**src/rtl/datapath_pkg.sv**
```systemverilog
// Shared types, flag positions and the combinational ALU for pipelined_datapath.
// ALU and stage structs are sized to MAX_WIDTH / MAX_AW; instances narrow them.
package datapath_pkg;

    localparam int MAX_WIDTH = 32;
    localparam int MAX_AW    = 8;

    localparam int FLAG_Z = 2;
    localparam int FLAG_N = 1;
    localparam int FLAG_C = 0;

    typedef enum logic [3:0] {
        OP_PASSA = 4'd0,
        OP_ADD   = 4'd1,
        OP_SUB   = 4'd2,
        OP_AND   = 4'd3,
        OP_OR    = 4'd4,
        OP_XOR   = 4'd5,
        OP_NOT   = 4'd6,
        OP_SHL1  = 4'd7,
        OP_SHR1  = 4'd8,
        OP_INC   = 4'd9,
        OP_DEC   = 4'd10,
        OP_PASSB = 4'd11,
        OP_RSV12 = 4'd12,
        OP_RSV13 = 4'd13,
        OP_RSV14 = 4'd14,
        OP_RSV15 = 4'd15
    } op_e;

    typedef logic [MAX_WIDTH-1:0] word_t;

    typedef struct packed {
        word_t             result;
        logic [MAX_AW-1:0] dst;
        logic              we;
        logic              is_alu;
        logic              z;
        logic              n;
        logic              c;
    } wb_stage_t;

    typedef struct packed {
        word_t result;
        logic  c;
    } alu_out_t;

    // Operands are masked to w bits so carries and MSB tests land on the real width.
    function automatic alu_out_t alu(op_e op, word_t a, word_t b, int w);
        word_t              mask;
        word_t              msb;
        word_t              aa;
        word_t              bb;
        logic [MAX_WIDTH:0] wide;
        logic [MAX_WIDTH:0] cbit;
        alu_out_t           r;
        mask = (w >= MAX_WIDTH) ? '1 : ((word_t'(1) << w) - word_t'(1));
        msb  = word_t'(1) << (w - 1);
        cbit = {1'b0, mask} + {{MAX_WIDTH{1'b0}}, 1'b1};
        aa   = a & mask;
        bb   = b & mask;
        wide = '0;
        r    = '0;
        case (op)
            OP_PASSA: r.result = aa;
            OP_ADD: begin
                wide     = {1'b0, aa} + {1'b0, bb};
                r.result = wide[MAX_WIDTH-1:0];
                r.c      = |(wide & cbit);
            end
            OP_SUB: begin
                r.result = aa - bb;
                r.c      = (aa < bb);
            end
            OP_AND:   r.result = aa & bb;
            OP_OR:    r.result = aa | bb;
            OP_XOR:   r.result = aa ^ bb;
            OP_NOT:   r.result = ~aa;
            OP_SHL1: begin
                r.result = aa << 1;
                r.c      = |(aa & msb);
            end
            OP_SHR1: begin
                r.result = aa >> 1;
                r.c      = aa[0];
            end
            OP_INC: begin
                wide     = {1'b0, aa} + {{MAX_WIDTH{1'b0}}, 1'b1};
                r.result = wide[MAX_WIDTH-1:0];
                r.c      = |(wide & cbit);
            end
            OP_DEC: begin
                r.result = aa - word_t'(1);
                r.c      = (aa == '0);
            end
            OP_PASSB: r.result = bb;
            default:  r = '0;
        endcase
        r.result = r.result & mask;
        return r;
    endfunction

endpackage

```
**src/rtl/pipelined_datapath_if.sv**
```systemverilog
// Instruction-in / result-out bundle of pipelined_datapath.
// Handshake: a beat transfers on the rising edge where valid && ready; the producer
// holds its payload stable while valid && !ready, and ready never depends on the same-side valid.
interface pipelined_datapath_if #(
    parameter int WIDTH = 8,
    parameter int AW    = 4
);
    logic             in_valid;
    logic             in_ready;
    logic [3:0]       op;
    logic [AW-1:0]    a_sel;
    logic [AW-1:0]    b_sel;
    logic [AW-1:0]    dst_sel;
    logic             write_en;
    logic             mux_sel;
    logic [WIDTH-1:0] in_data;
    logic             out_valid;
    logic             out_ready;
    logic [WIDTH-1:0] out_data;
    logic [AW-1:0]    out_dst;
    logic [2:0]       flags;

    modport master (
        output in_valid, op, a_sel, b_sel, dst_sel, write_en, mux_sel, in_data, out_ready,
        input  in_ready, out_valid, out_data, out_dst, flags
    );

    modport slave (
        input  in_valid, op, a_sel, b_sel, dst_sel, write_en, mux_sel, in_data, out_ready,
        output in_ready, out_valid, out_data, out_dst, flags
    );
endinterface

```
**src/rtl/regfile_mp.sv**
```systemverilog
// Register file: two combinational read ports, one synchronous write port,
// asynchronous active-low clear of every entry.
module regfile_mp #(
    parameter  int WIDTH = 8,
    parameter  int NREGS = 16,
    localparam int AW    = $clog2(NREGS)
) (
    input  logic             clk,
    input  logic             rst_n,
    input  logic [AW-1:0]    ra_addr,
    output logic [WIDTH-1:0] ra_data,
    input  logic [AW-1:0]    rb_addr,
    output logic [WIDTH-1:0] rb_data,
    input  logic             wr_en,
    input  logic [AW-1:0]    wr_addr,
    input  logic [WIDTH-1:0] wr_data
);
    logic [WIDTH-1:0] mem [NREGS];

    always_ff @(posedge clk or negedge rst_n) begin
        if (!rst_n) begin
            for (int i = 0; i < NREGS; i++) begin
                mem[i] <= '0;
            end
        end else if (wr_en) begin
            mem[wr_addr] <= wr_data;
        end
    end

    assign ra_data = mem[ra_addr];
    assign rb_data = mem[rb_addr];
endmodule

```
**src/rtl/pipelined_datapath.sv**
```systemverilog
// Two-stage datapath: read/ALU/load-mux into a WB stage, then retire into the
// register file with forwarding from WB, registered Z/N/C flags and an output stall.
module pipelined_datapath
    import datapath_pkg::*;
#(
    parameter  int WIDTH = 8,
    parameter  int NREGS = 16,
    localparam int AW    = $clog2(NREGS)
) (
    input  logic                 clk,
    input  logic                 rst_n,
    pipelined_datapath_if.slave  bus
);
    wb_stage_t        wb_q;
    logic             wb_valid;
    logic [2:0]       flags_q;
    logic [WIDTH-1:0] rf_a;
    logic [WIDTH-1:0] rf_b;
    logic [WIDTH-1:0] op_a;
    logic [WIDTH-1:0] op_b;
    logic [WIDTH-1:0] result;
    logic [WIDTH-1:0] wb_result;
    logic [AW-1:0]    wb_dst;
    logic             stall;
    logic             retire;
    logic             accept;
    logic             fwd_en;
    alu_out_t         alu_o;
    logic             unused_wide_bits;

    assign wb_result = wb_q.result[WIDTH-1:0];
    assign wb_dst    = wb_q.dst[AW-1:0];
    assign stall     = wb_valid && !bus.out_ready;
    assign retire    = wb_valid && bus.out_ready;
    assign accept    = bus.in_valid && !stall;
    // Only a committing WB item may bypass; compare-only items leave the file untouched.
    assign fwd_en    = wb_valid && wb_q.we;

    regfile_mp #(
        .WIDTH (WIDTH),
        .NREGS (NREGS)
    ) u_regfile (
        .clk     (clk),
        .rst_n   (rst_n),
        .ra_addr (bus.a_sel),
        .ra_data (rf_a),
        .rb_addr (bus.b_sel),
        .rb_data (rf_b),
        .wr_en   (retire && wb_q.we),
        .wr_addr (wb_dst),
        .wr_data (wb_result)
    );

    always_comb begin
        op_a   = (fwd_en && (wb_dst == bus.a_sel)) ? wb_result : rf_a;
        op_b   = (fwd_en && (wb_dst == bus.b_sel)) ? wb_result : rf_b;
        alu_o  = alu(op_e'(bus.op), word_t'(op_a), word_t'(op_b), WIDTH);
        result = bus.mux_sel ? bus.in_data : alu_o.result[WIDTH-1:0];
    end

    always_ff @(posedge clk or negedge rst_n) begin
        if (!rst_n) begin
            wb_valid <= 1'b0;
            wb_q     <= '0;
            flags_q  <= '0;
        end else begin
            if (accept) begin
                wb_valid      <= 1'b1;
                wb_q.result   <= word_t'(result);
                wb_q.dst      <= MAX_AW'(bus.dst_sel);
                wb_q.we       <= bus.write_en;
                wb_q.is_alu   <= !bus.mux_sel;
                wb_q.z        <= (result == '0);
                wb_q.n        <= result[WIDTH-1];
                wb_q.c        <= !bus.mux_sel && alu_o.c;
            end else if (retire) begin
                wb_valid <= 1'b0;
            end
            if (retire && wb_q.is_alu) begin
                flags_q[FLAG_Z] <= wb_q.z;
                flags_q[FLAG_N] <= wb_q.n;
                flags_q[FLAG_C] <= wb_q.c;
            end
        end
    end

    assign bus.in_ready  = !stall;
    assign bus.out_valid = wb_valid;
    assign bus.out_data  = wb_result;
    assign bus.out_dst   = wb_dst;
    assign bus.flags     = flags_q;

    // Upper bits of the max-width containers are zero for narrow instances.
    assign unused_wide_bits = ^{alu_o.result, wb_q.result, wb_q.dst};
endmodule

```
**src/flat_wrapper.sv**
```systemverilog
// flat-port wrapper written by rule: the top's interface ports become plain ports
module pipelined_datapath_flat import datapath_pkg::*;
#(
    parameter  int WIDTH = 8,
    parameter  int NREGS = 16,
    localparam int AW    = $clog2(NREGS)
)
  (clk, rst_n, bus_in_valid, bus_op, bus_a_sel, bus_b_sel, bus_dst_sel, bus_write_en, bus_mux_sel, bus_in_data, bus_out_ready, bus_in_ready, bus_out_valid, bus_out_data, bus_out_dst, bus_flags);
  pipelined_datapath_if #(.WIDTH(WIDTH), .AW(4)) bus_i ();
  input  logic clk;
  input  logic rst_n;
  input wire logic [$bits(bus_i.in_valid)-1:0] bus_in_valid;
  input wire logic [$bits(bus_i.op)-1:0] bus_op;
  input wire logic [$bits(bus_i.a_sel)-1:0] bus_a_sel;
  input wire logic [$bits(bus_i.b_sel)-1:0] bus_b_sel;
  input wire logic [$bits(bus_i.dst_sel)-1:0] bus_dst_sel;
  input wire logic [$bits(bus_i.write_en)-1:0] bus_write_en;
  input wire logic [$bits(bus_i.mux_sel)-1:0] bus_mux_sel;
  input wire logic [$bits(bus_i.in_data)-1:0] bus_in_data;
  input wire logic [$bits(bus_i.out_ready)-1:0] bus_out_ready;
  output wire logic [$bits(bus_i.in_ready)-1:0] bus_in_ready;
  output wire logic [$bits(bus_i.out_valid)-1:0] bus_out_valid;
  output wire logic [$bits(bus_i.out_data)-1:0] bus_out_data;
  output wire logic [$bits(bus_i.out_dst)-1:0] bus_out_dst;
  output wire logic [$bits(bus_i.flags)-1:0] bus_flags;
  assign bus_i.in_valid = bus_in_valid;
  assign bus_i.op = bus_op;
  assign bus_i.a_sel = bus_a_sel;
  assign bus_i.b_sel = bus_b_sel;
  assign bus_i.dst_sel = bus_dst_sel;
  assign bus_i.write_en = bus_write_en;
  assign bus_i.mux_sel = bus_mux_sel;
  assign bus_i.in_data = bus_in_data;
  assign bus_i.out_ready = bus_out_ready;
  assign bus_in_ready = bus_i.in_ready;
  assign bus_out_valid = bus_i.out_valid;
  assign bus_out_data = bus_i.out_data;
  assign bus_out_dst = bus_i.out_dst;
  assign bus_flags = bus_i.flags;
  pipelined_datapath #(.WIDTH(WIDTH), .NREGS(NREGS)) u_core (.clk(clk), .rst_n(rst_n), .bus(bus_i));
endmodule
```
**config.mk**
```make
export PLATFORM = asap7
export DESIGN_NAME = pipelined_datapath_flat
export DESIGN_NICKNAME = d
export VERILOG_FILES = /design/src/rtl/datapath_pkg.sv /design/src/rtl/pipelined_datapath_if.sv /design/src/rtl/regfile_mp.sv /design/src/rtl/pipelined_datapath.sv /design/src/flat_wrapper.sv
export SDC_FILE = /design/constraint.sdc
export NUM_CORES = 1
export LEC_CHECK = 0
export BUFFER_PORTS_ARGS = -buffer_cell BUFx2_ASAP7_75t_R
export CAP_MARGIN = 20
export CORE_MARGIN = 1.5
export CORE_UTILIZATION = 25
export CORNER = TC
export CTS_CLUSTER_DIAMETER = 5
export CTS_CLUSTER_SIZE = 25
export DETAILED_ROUTE_END_ITERATION = 16
export GPL_TIMING_DRIVEN = 1
export PLACE_DENSITY = 0.42
export SLEW_MARGIN = 20
export SYNTH_ARGS = -nofsm -noshare
export SYNTH_HDL_FRONTEND = slang
export SYNTH_SLANG_ARGS = --single-unit
export TNS_END_PERCENT = 100
```
**constraint.sdc**
```tcl
# times in ps, capacitances in fF
create_clock -name clk -period 710 [get_ports clk]
set_input_delay 106.5 -clock clk [delete_from_list [all_inputs] [get_ports clk]]
set_output_delay 106.5 -clock clk [all_outputs]
set_load 2 [all_outputs]
```
==> results of run 1 <==
logic make-up after synthesis:
group           share of synthesized area (%)
other cells                            0.0257
buf+inv                                  8.01
compound gates                           32.4
flops                                    32.9
xor+xnor                                 2.38
fa+ha+maj                               0.932
simple gates                             23.4
Yosys cell counts (9+ instances only):
library cell,count
NAND2x1,230
DFFASRHQNx1,148
OA21x2,144
AO21x1,136
OA211x2,104
INVx1,103
BUFx2,88
AND2x2,58
AND3x1,47
OR3x1,35
NOR2x1,28
AOI21x1,16
BUFx3,16
AND4x1,15
AO32x1,15
XNOR2x2,15
OA33x2,13
AO221x1,11
AOI22x1,10
OR4x1,10
MAJx2,9
OA31x2,9
OAI21x1,9
OR2x2,9
per-stage QoR:
stage	setup WS (ps)	hold WS [ps]
floorplan	117	59.6
global placement	48.1	61.9
detailed placement	40.4	62.7
CTS	100	42.8
global route	84.6	41.0
finish	98.2	47.5
state kept, by name, summed over array words and instances, names as in the netlist:
name / cells
u_core.bus.out_valid: 1
u_core.bus.out_data: 7
u_core.bus.flags: 3
u_core.bus.out_dst: 4
u_core.u_regfile.mem: 128
u_core.wb_q: 5
per-layer routing:
metal	GRT usage, %	share of wire [%]
M7	0	0
M2	18.6	43
M3	14.6	47
M6	0	0
M5	1.84	2.3
M4	1.89	7.2
placed cells by master, fill, tap and decap left out, drive strengths merged, types with 16 or more instances in the layout:
| cell | count |
|---|---|
| DFFASRHQN | 148 |
| TIEHI | 148 |
| INV | 111 |
| BUF | 100 |
| AOI21 | 16 |
| OA211 | 104 |
| AO21 | 137 |
| NAND2 | 232 |
| XNOR2 | 17 |
| AND3 | 47 |
| OR3 | 35 |
| OA21 | 144 |
| AND2 | 58 |
| NOR2 | 28 |
cell type report:
class	count	area, um2
fill	3198	487
multi-input combinational	976	101
sequential	148	56.1
tap	241	7.03
timing repair buffer	80	6.68
tie	148	6.47
clock buffer	20	5.89
inverter	104	4.62
clock inverter	9	1.27
final timing paths:
| check | from | to | slack (ps) |
|---|---|---|---|
| worst max register to register | u_core.bus.out_dst[2]$_DFFE_PN0P_ | u_core.wb_q[2]$_DFFE_PN0P_ | 98 |
| max in group asynchronous | rst_n | u_core.u_regfile.mem[102]$_DFFE_PN0P_ | 499 |
| min in group asynchronous | rst_n | u_core.u_regfile.mem[69]$_DFFE_PN0P_ | 54 |
| worst max-delay path | u_core.bus.out_dst[2]$_DFFE_PN0P_ | u_core.wb_q[2]$_DFFE_PN0P_ | 98 |
| worst min-delay path | bus_write_en | u_core.wb_q[4]$_DFFE_PN0P_ | 48 |
| worst min register to register | u_core.u_regfile.mem[107]$_DFFE_PN0P_ | u_core.u_regfile.mem[107]$_DFFE_PN0P_ | 63 |
worst max-delay path, stage by stage (launching register included):
cell and delay, ps:
DFFASRHQNx1 86, XOR2x2 45, AND3x1 38, AND2x2 43, AO21x1 41, AND4x1 51
FAx1 58, INVx1 13, AO221x1 32, AOI21x1 13, AND4x1 31, AO32x1 31
AND3x1 34, AND5x1 44, OA22x2 23
power by group:
group          switching [mW]  internal (mW)
Clock                   0.121          0.182
Sequential             0.0648          0.346
Combinational           0.266          0.276
Total                   0.452          0.805
==> impl_summary.txt, run 1 <==
----------------------------------------------------
[Clock network]
  H-tree levels ... 4
  Hold bufs inserted after CTS ... 0
  # resized after CTS ... 0
  TritonCTS clock tree ... built
  Number of buffers created by CTS ... 17
  Clk Tree Root Cell ... BUFx8
  Clock slew seen by the registers of the worst setup and hold paths ... 13 ps
  Clock buffer depth ... 2
  Insertion delay to the later sink of the worst-skew pair ... 84 ps
  CTS sink count ... 148
  Setup Fix Bufs, Post-CTS ... 0

[Setup path]
  Worst setup path category ... flop to flop
  Worst Reg2Reg Path Length in Cells ... 14
  Crit end category ... flop
  Crit-path max FO ... 8
  Data arrival, critical path ... 673 ps
  Type of element launching the critical path ... flop
  Required arrival time at the worst endpoint ... 771 ps

[Power]
  Cell area power density ... roughly 6700 mW/mm2
  Overall power consumption ... 1.26 mW
  Leakage power ... 137 nW
  Maximum VDD drop ... 0.00227 V

[Floorplan]
  Row cnt ... 96
  Initial core utilization ... 25.2%
  I/O pin count ... 47
  Horiz. Die Dim ... 29.1 um
  Core Box Area ... 676 um2
  Full die area ... 848 um2
  Y dimension of the die ... 29.1 um

[Detailed routing]
  DRC errors left ... 0
  First-pass detailed-route iteration total ... 4
  Detail-routed net length per standard cell ... 3.18 um
  Vias after detailed routing ... 13800
  Sum of routed wire length over all layers ... 5490 um
  Number of routed nets with antenna violations ... 0
  Ratio of routed vias to standard cells ... 7.98
  Starting DRC count in detailed routing ... 344
  M4 wire length ... between 300 and 400 um
  Routed length on M3 ... about 2600 um
  WL M2 ... 2370 um

[Yosys]
  Synthesized cell area ... 170 um2
  Number of distinct library cells after synthesis ... 49
  Yosys top cell area share ... 32.9%
  Yosys Warn Count ... 1
  Number of standard cells after synthesis ... ~1300
  Async set or reset register ratio after synthesis ... between 90% and 100%
  Post-synthesis average cell area ... about 0.13 um2
  Library cell occupying the most area in the post-synthesis netlist ... DFFASRHQNx1
  Flip-flop cell with the highest count after synthesis ... DFFASRHQNx1
  Synth area leaders ... DFFASRHQNx1 33%, NAND2x1 12%, OA21x2 8.6%, OA211x2 7.1%, AO21x1 7.0%
  Yosys reg bits ... between 100 and 150
  Fraction of the yosys area taken by sequential cells ... 32.9%

[Outcome]
  Outcome ... completed

[STA]
  Final TNS setup ... 0 ps
  Clock period minus final worst setup slack ... around 600 ps
  Worst clock skew ... 8.24 ps
  Count of endpoints failing hold in the final timing report ... 0
  Final number of max-transition violations ... 0
  Share of the cycle needed by the critical path after routing ... 86.2%
  Tightest slew margin relative to the limit ... 30.5%
  Highest attainable clock frequency ... 1630 MHz
  RSZ-0062 raised after global routing ... no
  Tightest Pin Transition ... about 220 ps
  Final setup violating endpoints ... 0

[Finish]
  Finished Layout Cells ... about 1700
  Ratio of cells with drive above 1 in the final layout ... 33.1%
  Final std cell area, no fill ... 189 um2
  Final antenna diode count ... 0
  Nets@finish ... 1507
  Final standard cell utilization of the core ... 27.9%
  Area Overhead vs Synth ... 10.7%

[Placement]
  Weighted congestion reported at the end of routability-driven placement ... 0.577
  Number of buffer cells added on primary ports ... 46
  Placement Cell Area ... approximately 180 um2
  # placed instances ... 1697
  Placed wire-length estimate ... between 3000 and 4000 um

[Run]
  Total of max-cap violations ... 0

[GRT]
  Global-route wire length before repair ... a little under 8000 um
  Vias in the first global route ... roughly 12000
  GRT Residual Overflow ... 0
  Overall global routing resource usage ... under 10%
  Largest net degree at the start of global routing ... 77

[Worst hold path]
  Hold path depth ... 2
  Hold Crit Class ... input pin to flop

----------------------------------------------------
No activity file was read; power rests on OpenSTA's default activity.
==> run 2, diff against run 1 <==
Settings changed: CORE_MARGIN 1.5 to 2.5.
==> impl_summary.txt, run 2 (synthesis gave the netlist of run 1 again) <==
----------------------------------------------------
[STA]
  Tightest Pin Transition ... approximately 260 ps
  Final TNS setup ... 0 ps
  Tightest slew margin relative to the limit ... about a fifth
  Final number of max-transition violations ... 0
  Final setup violating endpoints ... 0
  Share of the cycle needed by the critical path after routing ... 86.6%
  Worst clock skew ... about 9.5 ps
  Highest attainable clock frequency ... 1630 MHz
  Count of endpoints failing hold in the final timing report ... 0
  Clock period minus final worst setup slack ... 615 ps
  RSZ-0062 raised after global routing ... no

[Floorplan]
  Row cnt ... 95
  Y dimension of the die ... 31.1 um
  Core Box Area ... 668 um2
  Horiz. Die Dim ... a little over 30 um
  I/O pin count ... 47
  Initial core utilization ... 25.5%
  Full die area ... 968 um2

[Placement]
  Number of buffer cells added on primary ports ... between 40 and 50
  Placed wire-length estimate ... a little under 4000 um
  Weighted congestion reported at the end of routability-driven placement ... 0.561

[Finish]
  Final antenna diode count ... 0
  Most frequent cells in the layout ... 230 x NAND2x1, 148 x DFFASRHQNx1, 148 x TIEHIx1
  Area Overhead vs Synth ... 11.0%
  Commonest non-fill, non-tap cell in the layout ... NAND2x1
  Largest register FFs ... 128
  Register bank with the most flops ... u_core.u_regfile.mem
  Ratio of cells with drive above 1 in the final layout ... 33.1%
  Nets@finish ... 1504

[Power]
  Leakage power ... 138 nW
  Pint ... 0.813 mW
  Clock group share of total power ... 25.4%
  Cell area power density ... 6730 mW/mm2
  Maximum VDD drop ... between 0.002 and 0.003 V
  Combinational share of power ... 42.3%
  Overall power consumption ... 1.27 mW
  Switching portion of total power ... 36.1%
  Switching power ... 0.460 mW
  Sequential cell fraction of total power ... roughly 32%

[Detailed routing]
  Number of routed nets with antenna violations ... 0
  Ratio of routed vias to standard cells ... 7.93
  Vias after detailed routing ... between 10000 and 15000
  DRC errors left ... 0
  Sum of routed wire length over all layers ... 5340 um
  Starting DRC count in detailed routing ... about 380
  First-pass detailed-route iteration total ... 6
  Detail-routed net length per standard cell ... 3.10 um

[Setup path]
  Type of element launching the critical path ... flop
  Required arrival time at the worst endpoint ... 771 ps
  Worst Reg2Reg Path Length in Cells ... 15
  Worst path slowest cell ... DFFASRHQNx1
  Endpoint of the worst-slack reg-to-reg timing path ... u_core.wb_q[2]$_DFFE_PN0P_
  Cells along the critical path ... XOR2x2 > AND3x1 > AND2x2 > BUFx6f > NAND2x1 > AND4x1 > FAx1 > INVx1 > AO221x1 > AOI21x1 > AND4x1 > AO32x1 > AND3x1 > AND5x1 > OA22x2
  Crit end category ... flop
  Startpoint of the worst-slack reg-to-reg timing path ... u_core.bus.out_dst[3]$_DFFE_PN0P_
  Setup slack on the worst flop-to-flop path ... around 95 ps
  Worst setup path category ... flop to flop
  Maximum single-stage delay on the critical path ... ~89 ps
  Crit-path max FO ... 12
  Data arrival, critical path ... about 680 ps

[Worst hold path]
  Hold Crit Class ... input pin to async pin

[Clock network]
  Setup Fix Bufs, Post-CTS ... 0
  Clock buffer depth ... 2
  Clk Tree Root Cell ... BUFx8
  # resized after CTS ... 0
  Hold bufs inserted after CTS ... 0
  H-tree levels ... 4
  Insertion delay to the later sink of the worst-skew pair ... 85 ps
  Number of buffers created by CTS ... 17
  TritonCTS clock tree ... built
  CTS sink count ... 148
  Clock slew seen by the registers of the worst setup and hold paths ... 15 ps

[GRT]
  Largest net degree at the start of global routing ... 111
  Overall global routing resource usage ... around 6.5%
  Global-route wire length before repair ... 7640 um
  Vias in the first global route ... 11500
  GRT Residual Overflow ... 0

[Outcome]
  Outcome ... completed

[Run]
  Total of max-cap violations ... 0

----------------------------------------------------
==> run 2: final cells by class <==
class                   count  area (um2)
fillers                  3118         478
multi-input cells         976         101
flip-flops and latches    148        56.1
well taps                 238        6.94
repair buffers             77        6.65
tie cells                 148        6.47
clock buffers              21        6.07
inverters                 104        4.62
clock inverters            11        1.74
==> run 2: worst max-delay path by stage <==
| stage | start | endpoint | slack, ps |
|---|---|---|---|
| 6_report | u_core.bus.out_dst[3]$_DFFE_PN0P_ | u_core.wb_q[2]$_DFFE_PN0P_ | 95 |
| 5_1_grt | u_core.bus.out_dst[3]$_DFFE_PN0P_ | u_core.wb_q[2]$_DFFE_PN0P_ | 76 |
| 2_1_floorplan | bus_b_sel[0] | u_core.wb_q[0]$_DFFE_PN0P_ | 117 |
| 4_1_cts | u_core.bus.out_dst[3]$_DFFE_PN0P_ | u_core.wb_q[2]$_DFFE_PN0P_ | 97 |
| 3_5_place_dp | bus_a_sel[3] | u_core.wb_q[0]$_DFFE_PN0P_ | 42 |
| 3_3_place_gp | bus_a_sel[3] | u_core.wb_q[0]$_DFFE_PN0P_ | 51 |
==> run 2: layer usage <==
metal	track usage, %	vias up	wire length [um]
M1	-	4831	-
M2	16.0	8160	2370
M3	12.6	612	2540
M4	1.55	64	323
M5	1.44	0	99
M6	0	0	0
M7	0	-	0
==> run 2: stage by stage <==
stage | utilization [%] | instances | worst slack (ps) | hold slack (ps) | instance area, um2
global placement | 27.2 | 1691 | 50.7 | 63.8 | 181
floorplan | - | 1487 | 117 | 59.6 | 177
detailed placement | 27.2 | 1691 | 42.0 | 64.0 | 181
finish | 28.3 | 1723 | 94.9 | 33.1 | 189
CTS | 28.3 | 1723 | 97.0 | 31.5 | 189
global route | 28.3 | 1723 | 75.6 | 30.6 | 189
==> run 2: worst max-delay path: cells and delay by family, from the launching register on <==
family,cells,cell delay (ps)
AND/OR/NAND/NOR,7,253
XOR/XNOR,1,46
buffers and inverters,2,39
flip-flops,1,89
adder cells (fa/ha/maj),1,59
AO/OA/AOI/OAI,4,99
==> run 2: power by group through the flow <==
stage,combinational [mW],sequential (mW),clock (mW)
after floorplan,0.475,0.402,0
after global placement,0.536,0.416,0
after detailed placement,0.537,0.415,0
after CTS,0.539,0.411,0.328
after global routing,0.565,0.416,0.337
final,0.539,0.411,0.324
==> run 3, diff against run 2 <==
Settings changed: ABC_AREA from default to 1.
==> impl_summary.txt, run 3 <==
----------------------------------------------------
[Setup path]
  Maximum single-stage delay on the critical path ... 99 ps
  Crit-path max FO ... 14
  Required arrival time at the worst endpoint ... 791 ps
  Cells along the critical path ... XOR2x2 > NAND2x2 > NOR2x2 > NAND2x2 > NOR2x2 > AOI21x1 > NOR2x2 > FAx1 > OA211x2 > OAI21x1 > AOI21x1 > NAND2x1 > NOR3x1 > OAI21x1 > NOR2x1 > OAI21x1 > NOR2x1 > NAND3x1 > OAI21x1
  Buffers plus inverters on the worst setup path ... 0
  Data arrival, critical path ... 695 ps
  Dominant delay contributor by cell family on the critical path ... simple AND/OR/NAND/NOR gates
  Worst path slowest cell ... DFFASRHQNx1
  Worst setup path category ... flop to flop
  Cell repeated most along the worst path ... OAI21x1
  Type of element launching the critical path ... flop
  Crit end category ... flop

[Finish]
  Register bank with the most flops ... u_core.u_regfile.mem
  Commonest non-fill, non-tap cell in the layout ... NOR2x1
  Most frequent cells in the layout ... 272 x NOR2x1, 204 x AO21x1, 194 x AOI21x1
  Final antenna diode count ... 0
  Area Overhead vs Synth ... 9.86%
  Final standard cell utilization of the core ... about 28%
  Largest register FFs ... 128
  Ratio of cells with drive above 1 in the final layout ... ~14%
  Nets@finish ... 1782

[STA]
  RSZ-0062 raised after global routing ... no
  Worst-case setup margin in the final layout ... 95.3 ps
  Final setup violating endpoints ... 0
  Share of the cycle needed by the critical path after routing ... 86.6%
  Final TNS setup ... 0 ps
  Tightest Pin Transition ... 203 ps
  Final number of max-transition violations ... 0
  Highest attainable clock frequency ... 1630 MHz
  Count of endpoints failing hold in the final timing report ... 0
  Minimum hold slack ... 36.3 ps
  Tightest slew margin relative to the limit ... 36.7%
  Worst clock skew ... 8.54 ps
  Clock period minus final worst setup slack ... between 600 and 700 ps

[Floorplan]
  I/O pin count ... 47
  Initial core utilization ... 25.4%
  Core Box Area ... about 760 um2
  Y dimension of the die ... 32.8 um
  Full die area ... 0.00108 mm2
  Horiz. Die Dim ... 32.8 um
  Row cnt ... 102

[Clock network]
  TritonCTS clock tree ... built
  H-tree levels ... 4
  Clock buffer depth ... 2
  Hold bufs inserted after CTS ... 0
  Number of buffers created by CTS ... 17
  # resized after CTS ... 0
  CTS sink count ... 148
  Clock slew seen by the registers of the worst setup and hold paths ... 13 ps
  Insertion delay to the later sink of the worst-skew pair ... 85 ps
  Setup Fix Bufs, Post-CTS ... 0
  Clk Tree Root Cell ... BUFx8

[Detailed routing]
  M4 wire length ... ~440 um
  Uppermost layer routed ... M5
  WL M2 ... 2710 um
  First-pass detailed-route iteration total ... 4
  DRC errors left ... 0
  Sum of routed wire length over all layers ... 6090 um
  Starting DRC count in detailed routing ... 253
  Vias after detailed routing ... 14900
  Detail-routed net length per standard cell ... 3.02 um
  Routed length on M3 ... 2820 um
  Number of routed nets with antenna violations ... 0
  Ratio of routed vias to standard cells ... ~7.4

[Yosys]
  Flip-flop cell with the highest count after synthesis ... DFFASRHQNx1
  Yosys reg bits ... 148
  Area share of xor/xnor cells in the synthesized design ... 0.993%
  Yosys Warn Count ... 1
  Synth area leaders ... DFFASRHQNx1 29%, NOR2x1 12%, AOI21x1 12%, AO21x1 9.2%, OAI21x1 9.1%
  Simple-gate share of the synthesized area ... between 20% and 30%
  Most common cell in the synthesized netlist ... NOR2x1
  Dominant combinational cell family by area after synthesis ... compound AO/OA/AOI/OAI gates
  Library cell occupying the most area in the post-synthesis netlist ... DFFASRHQNx1
  Yosys top cell area share ... 28.9%
  Number of standard cells after synthesis ... 1616
  Synthesized cell area ... 194 um2
  Post-synthesis average cell area ... 0.120 um2
  Synth top cells by count ... 272 x NOR2x1, 204 x AO21x1, 194 x AOI21x1, 177 x NAND2x1, 152 x OAI21x1
  Fraction of the yosys area taken by sequential cells ... 28.9%
  Complex-gate fraction of the synthesized area ... about a third
  Post-synthesis adder-cell area fraction ... 0.278%
  Async set or reset register ratio after synthesis ... 100%
  Number of distinct library cells after synthesis ... 36

[GRT]
  Largest net degree at the start of global routing ... 60
  Vias in the first global route ... 12700
  Overall global routing resource usage ... under 10%
  GRT Residual Overflow ... 0
  Global-route wire length before repair ... slightly below 9000 um

[Placement]
  Placed wire-length estimate ... ~4500 um
  Worst slack at placement ... 44.3 ps
  Weighted congestion reported at the end of routability-driven placement ... a little under 0.6
  Number of buffer cells added on primary ports ... 46

[Worst hold path]
  Hold Crit Class ... input pin to async pin

[Power]
  Overall power consumption ... 1.41 mW
  Leakage power ... ~140 nW
  Cell area power density ... 6650 mW/mm2
  Maximum VDD drop ... 0.00230 V

[Run]
  Total of max-cap violations ... 0

[Outcome]
  Outcome ... completed

----------------------------------------------------
## run 3: where the power goes
group,internal (mW),leakage [nW],total (mW),switching (mW)
logic,0.250,101,0.601,0.351
registers,0.382,28.2,0.497,0.115
clock network,0.190,10.9,0.317,0.127
## run 3: metrics by stage
step,area [um2],cells
after CTS,213,2019
after floorplan,200,1763
final,213,2019
after detailed placement,205,1987
after global routing,213,2019
after global placement,205,1987
## run 3: path summary, 6_finish.rpt
kind                            depth (start not counted)  slack (ps)                                   end                                from
min in group clk                                        2          43            u_core.wb_q[4]$_DFFE_PN0P_                        bus_write_en
worst max-delay path                                   19          95            u_core.wb_q[2]$_DFFE_PN0P_   u_core.bus.out_dst[1]$_DFFE_PN0P_
worst min register to register                          1          59    u_core.bus.out_data[3]$_DFFE_PN0P_  u_core.bus.out_data[3]$_DFFE_PN0P_
worst min-delay path                                    1          36  u_core.u_regfile.mem[28]$_DFFE_PN0P_                               rst_n
max in group asynchronous                               2         521  u_core.u_regfile.mem[42]$_DFFE_PN0P_                               rst_n
worst max register to register                         19          95            u_core.wb_q[2]$_DFFE_PN0P_   u_core.bus.out_dst[1]$_DFFE_PN0P_
## run 3: layout make-up
type                       count  area [um2]
timing repair buffer          92        7.90
tie                          148        6.47
sequential                   148        56.1
tap                          256        7.46
fill                        3628         551
multi-input combinational   1198         121
inverter                     145        6.63
clock inverter                10        1.46
clock buffer                  22        6.14
## run 3: per-layer routing
metal / global-route usage (%) / vias up
M1: - / 5378
M2: 17.1 / 8815
M3: 12.8 / 686
M4: 1.71 / 58
M5: 1.58 / 0
M6: 0 / 0
M7: 0 / -
## run 3: cells by family after synthesis
kind of cell	after synthesis
xor+xnor	12
buf+inv	269
compound gates	585
flops	148
fa+ha+maj	3
other cells	1
simple gates	598
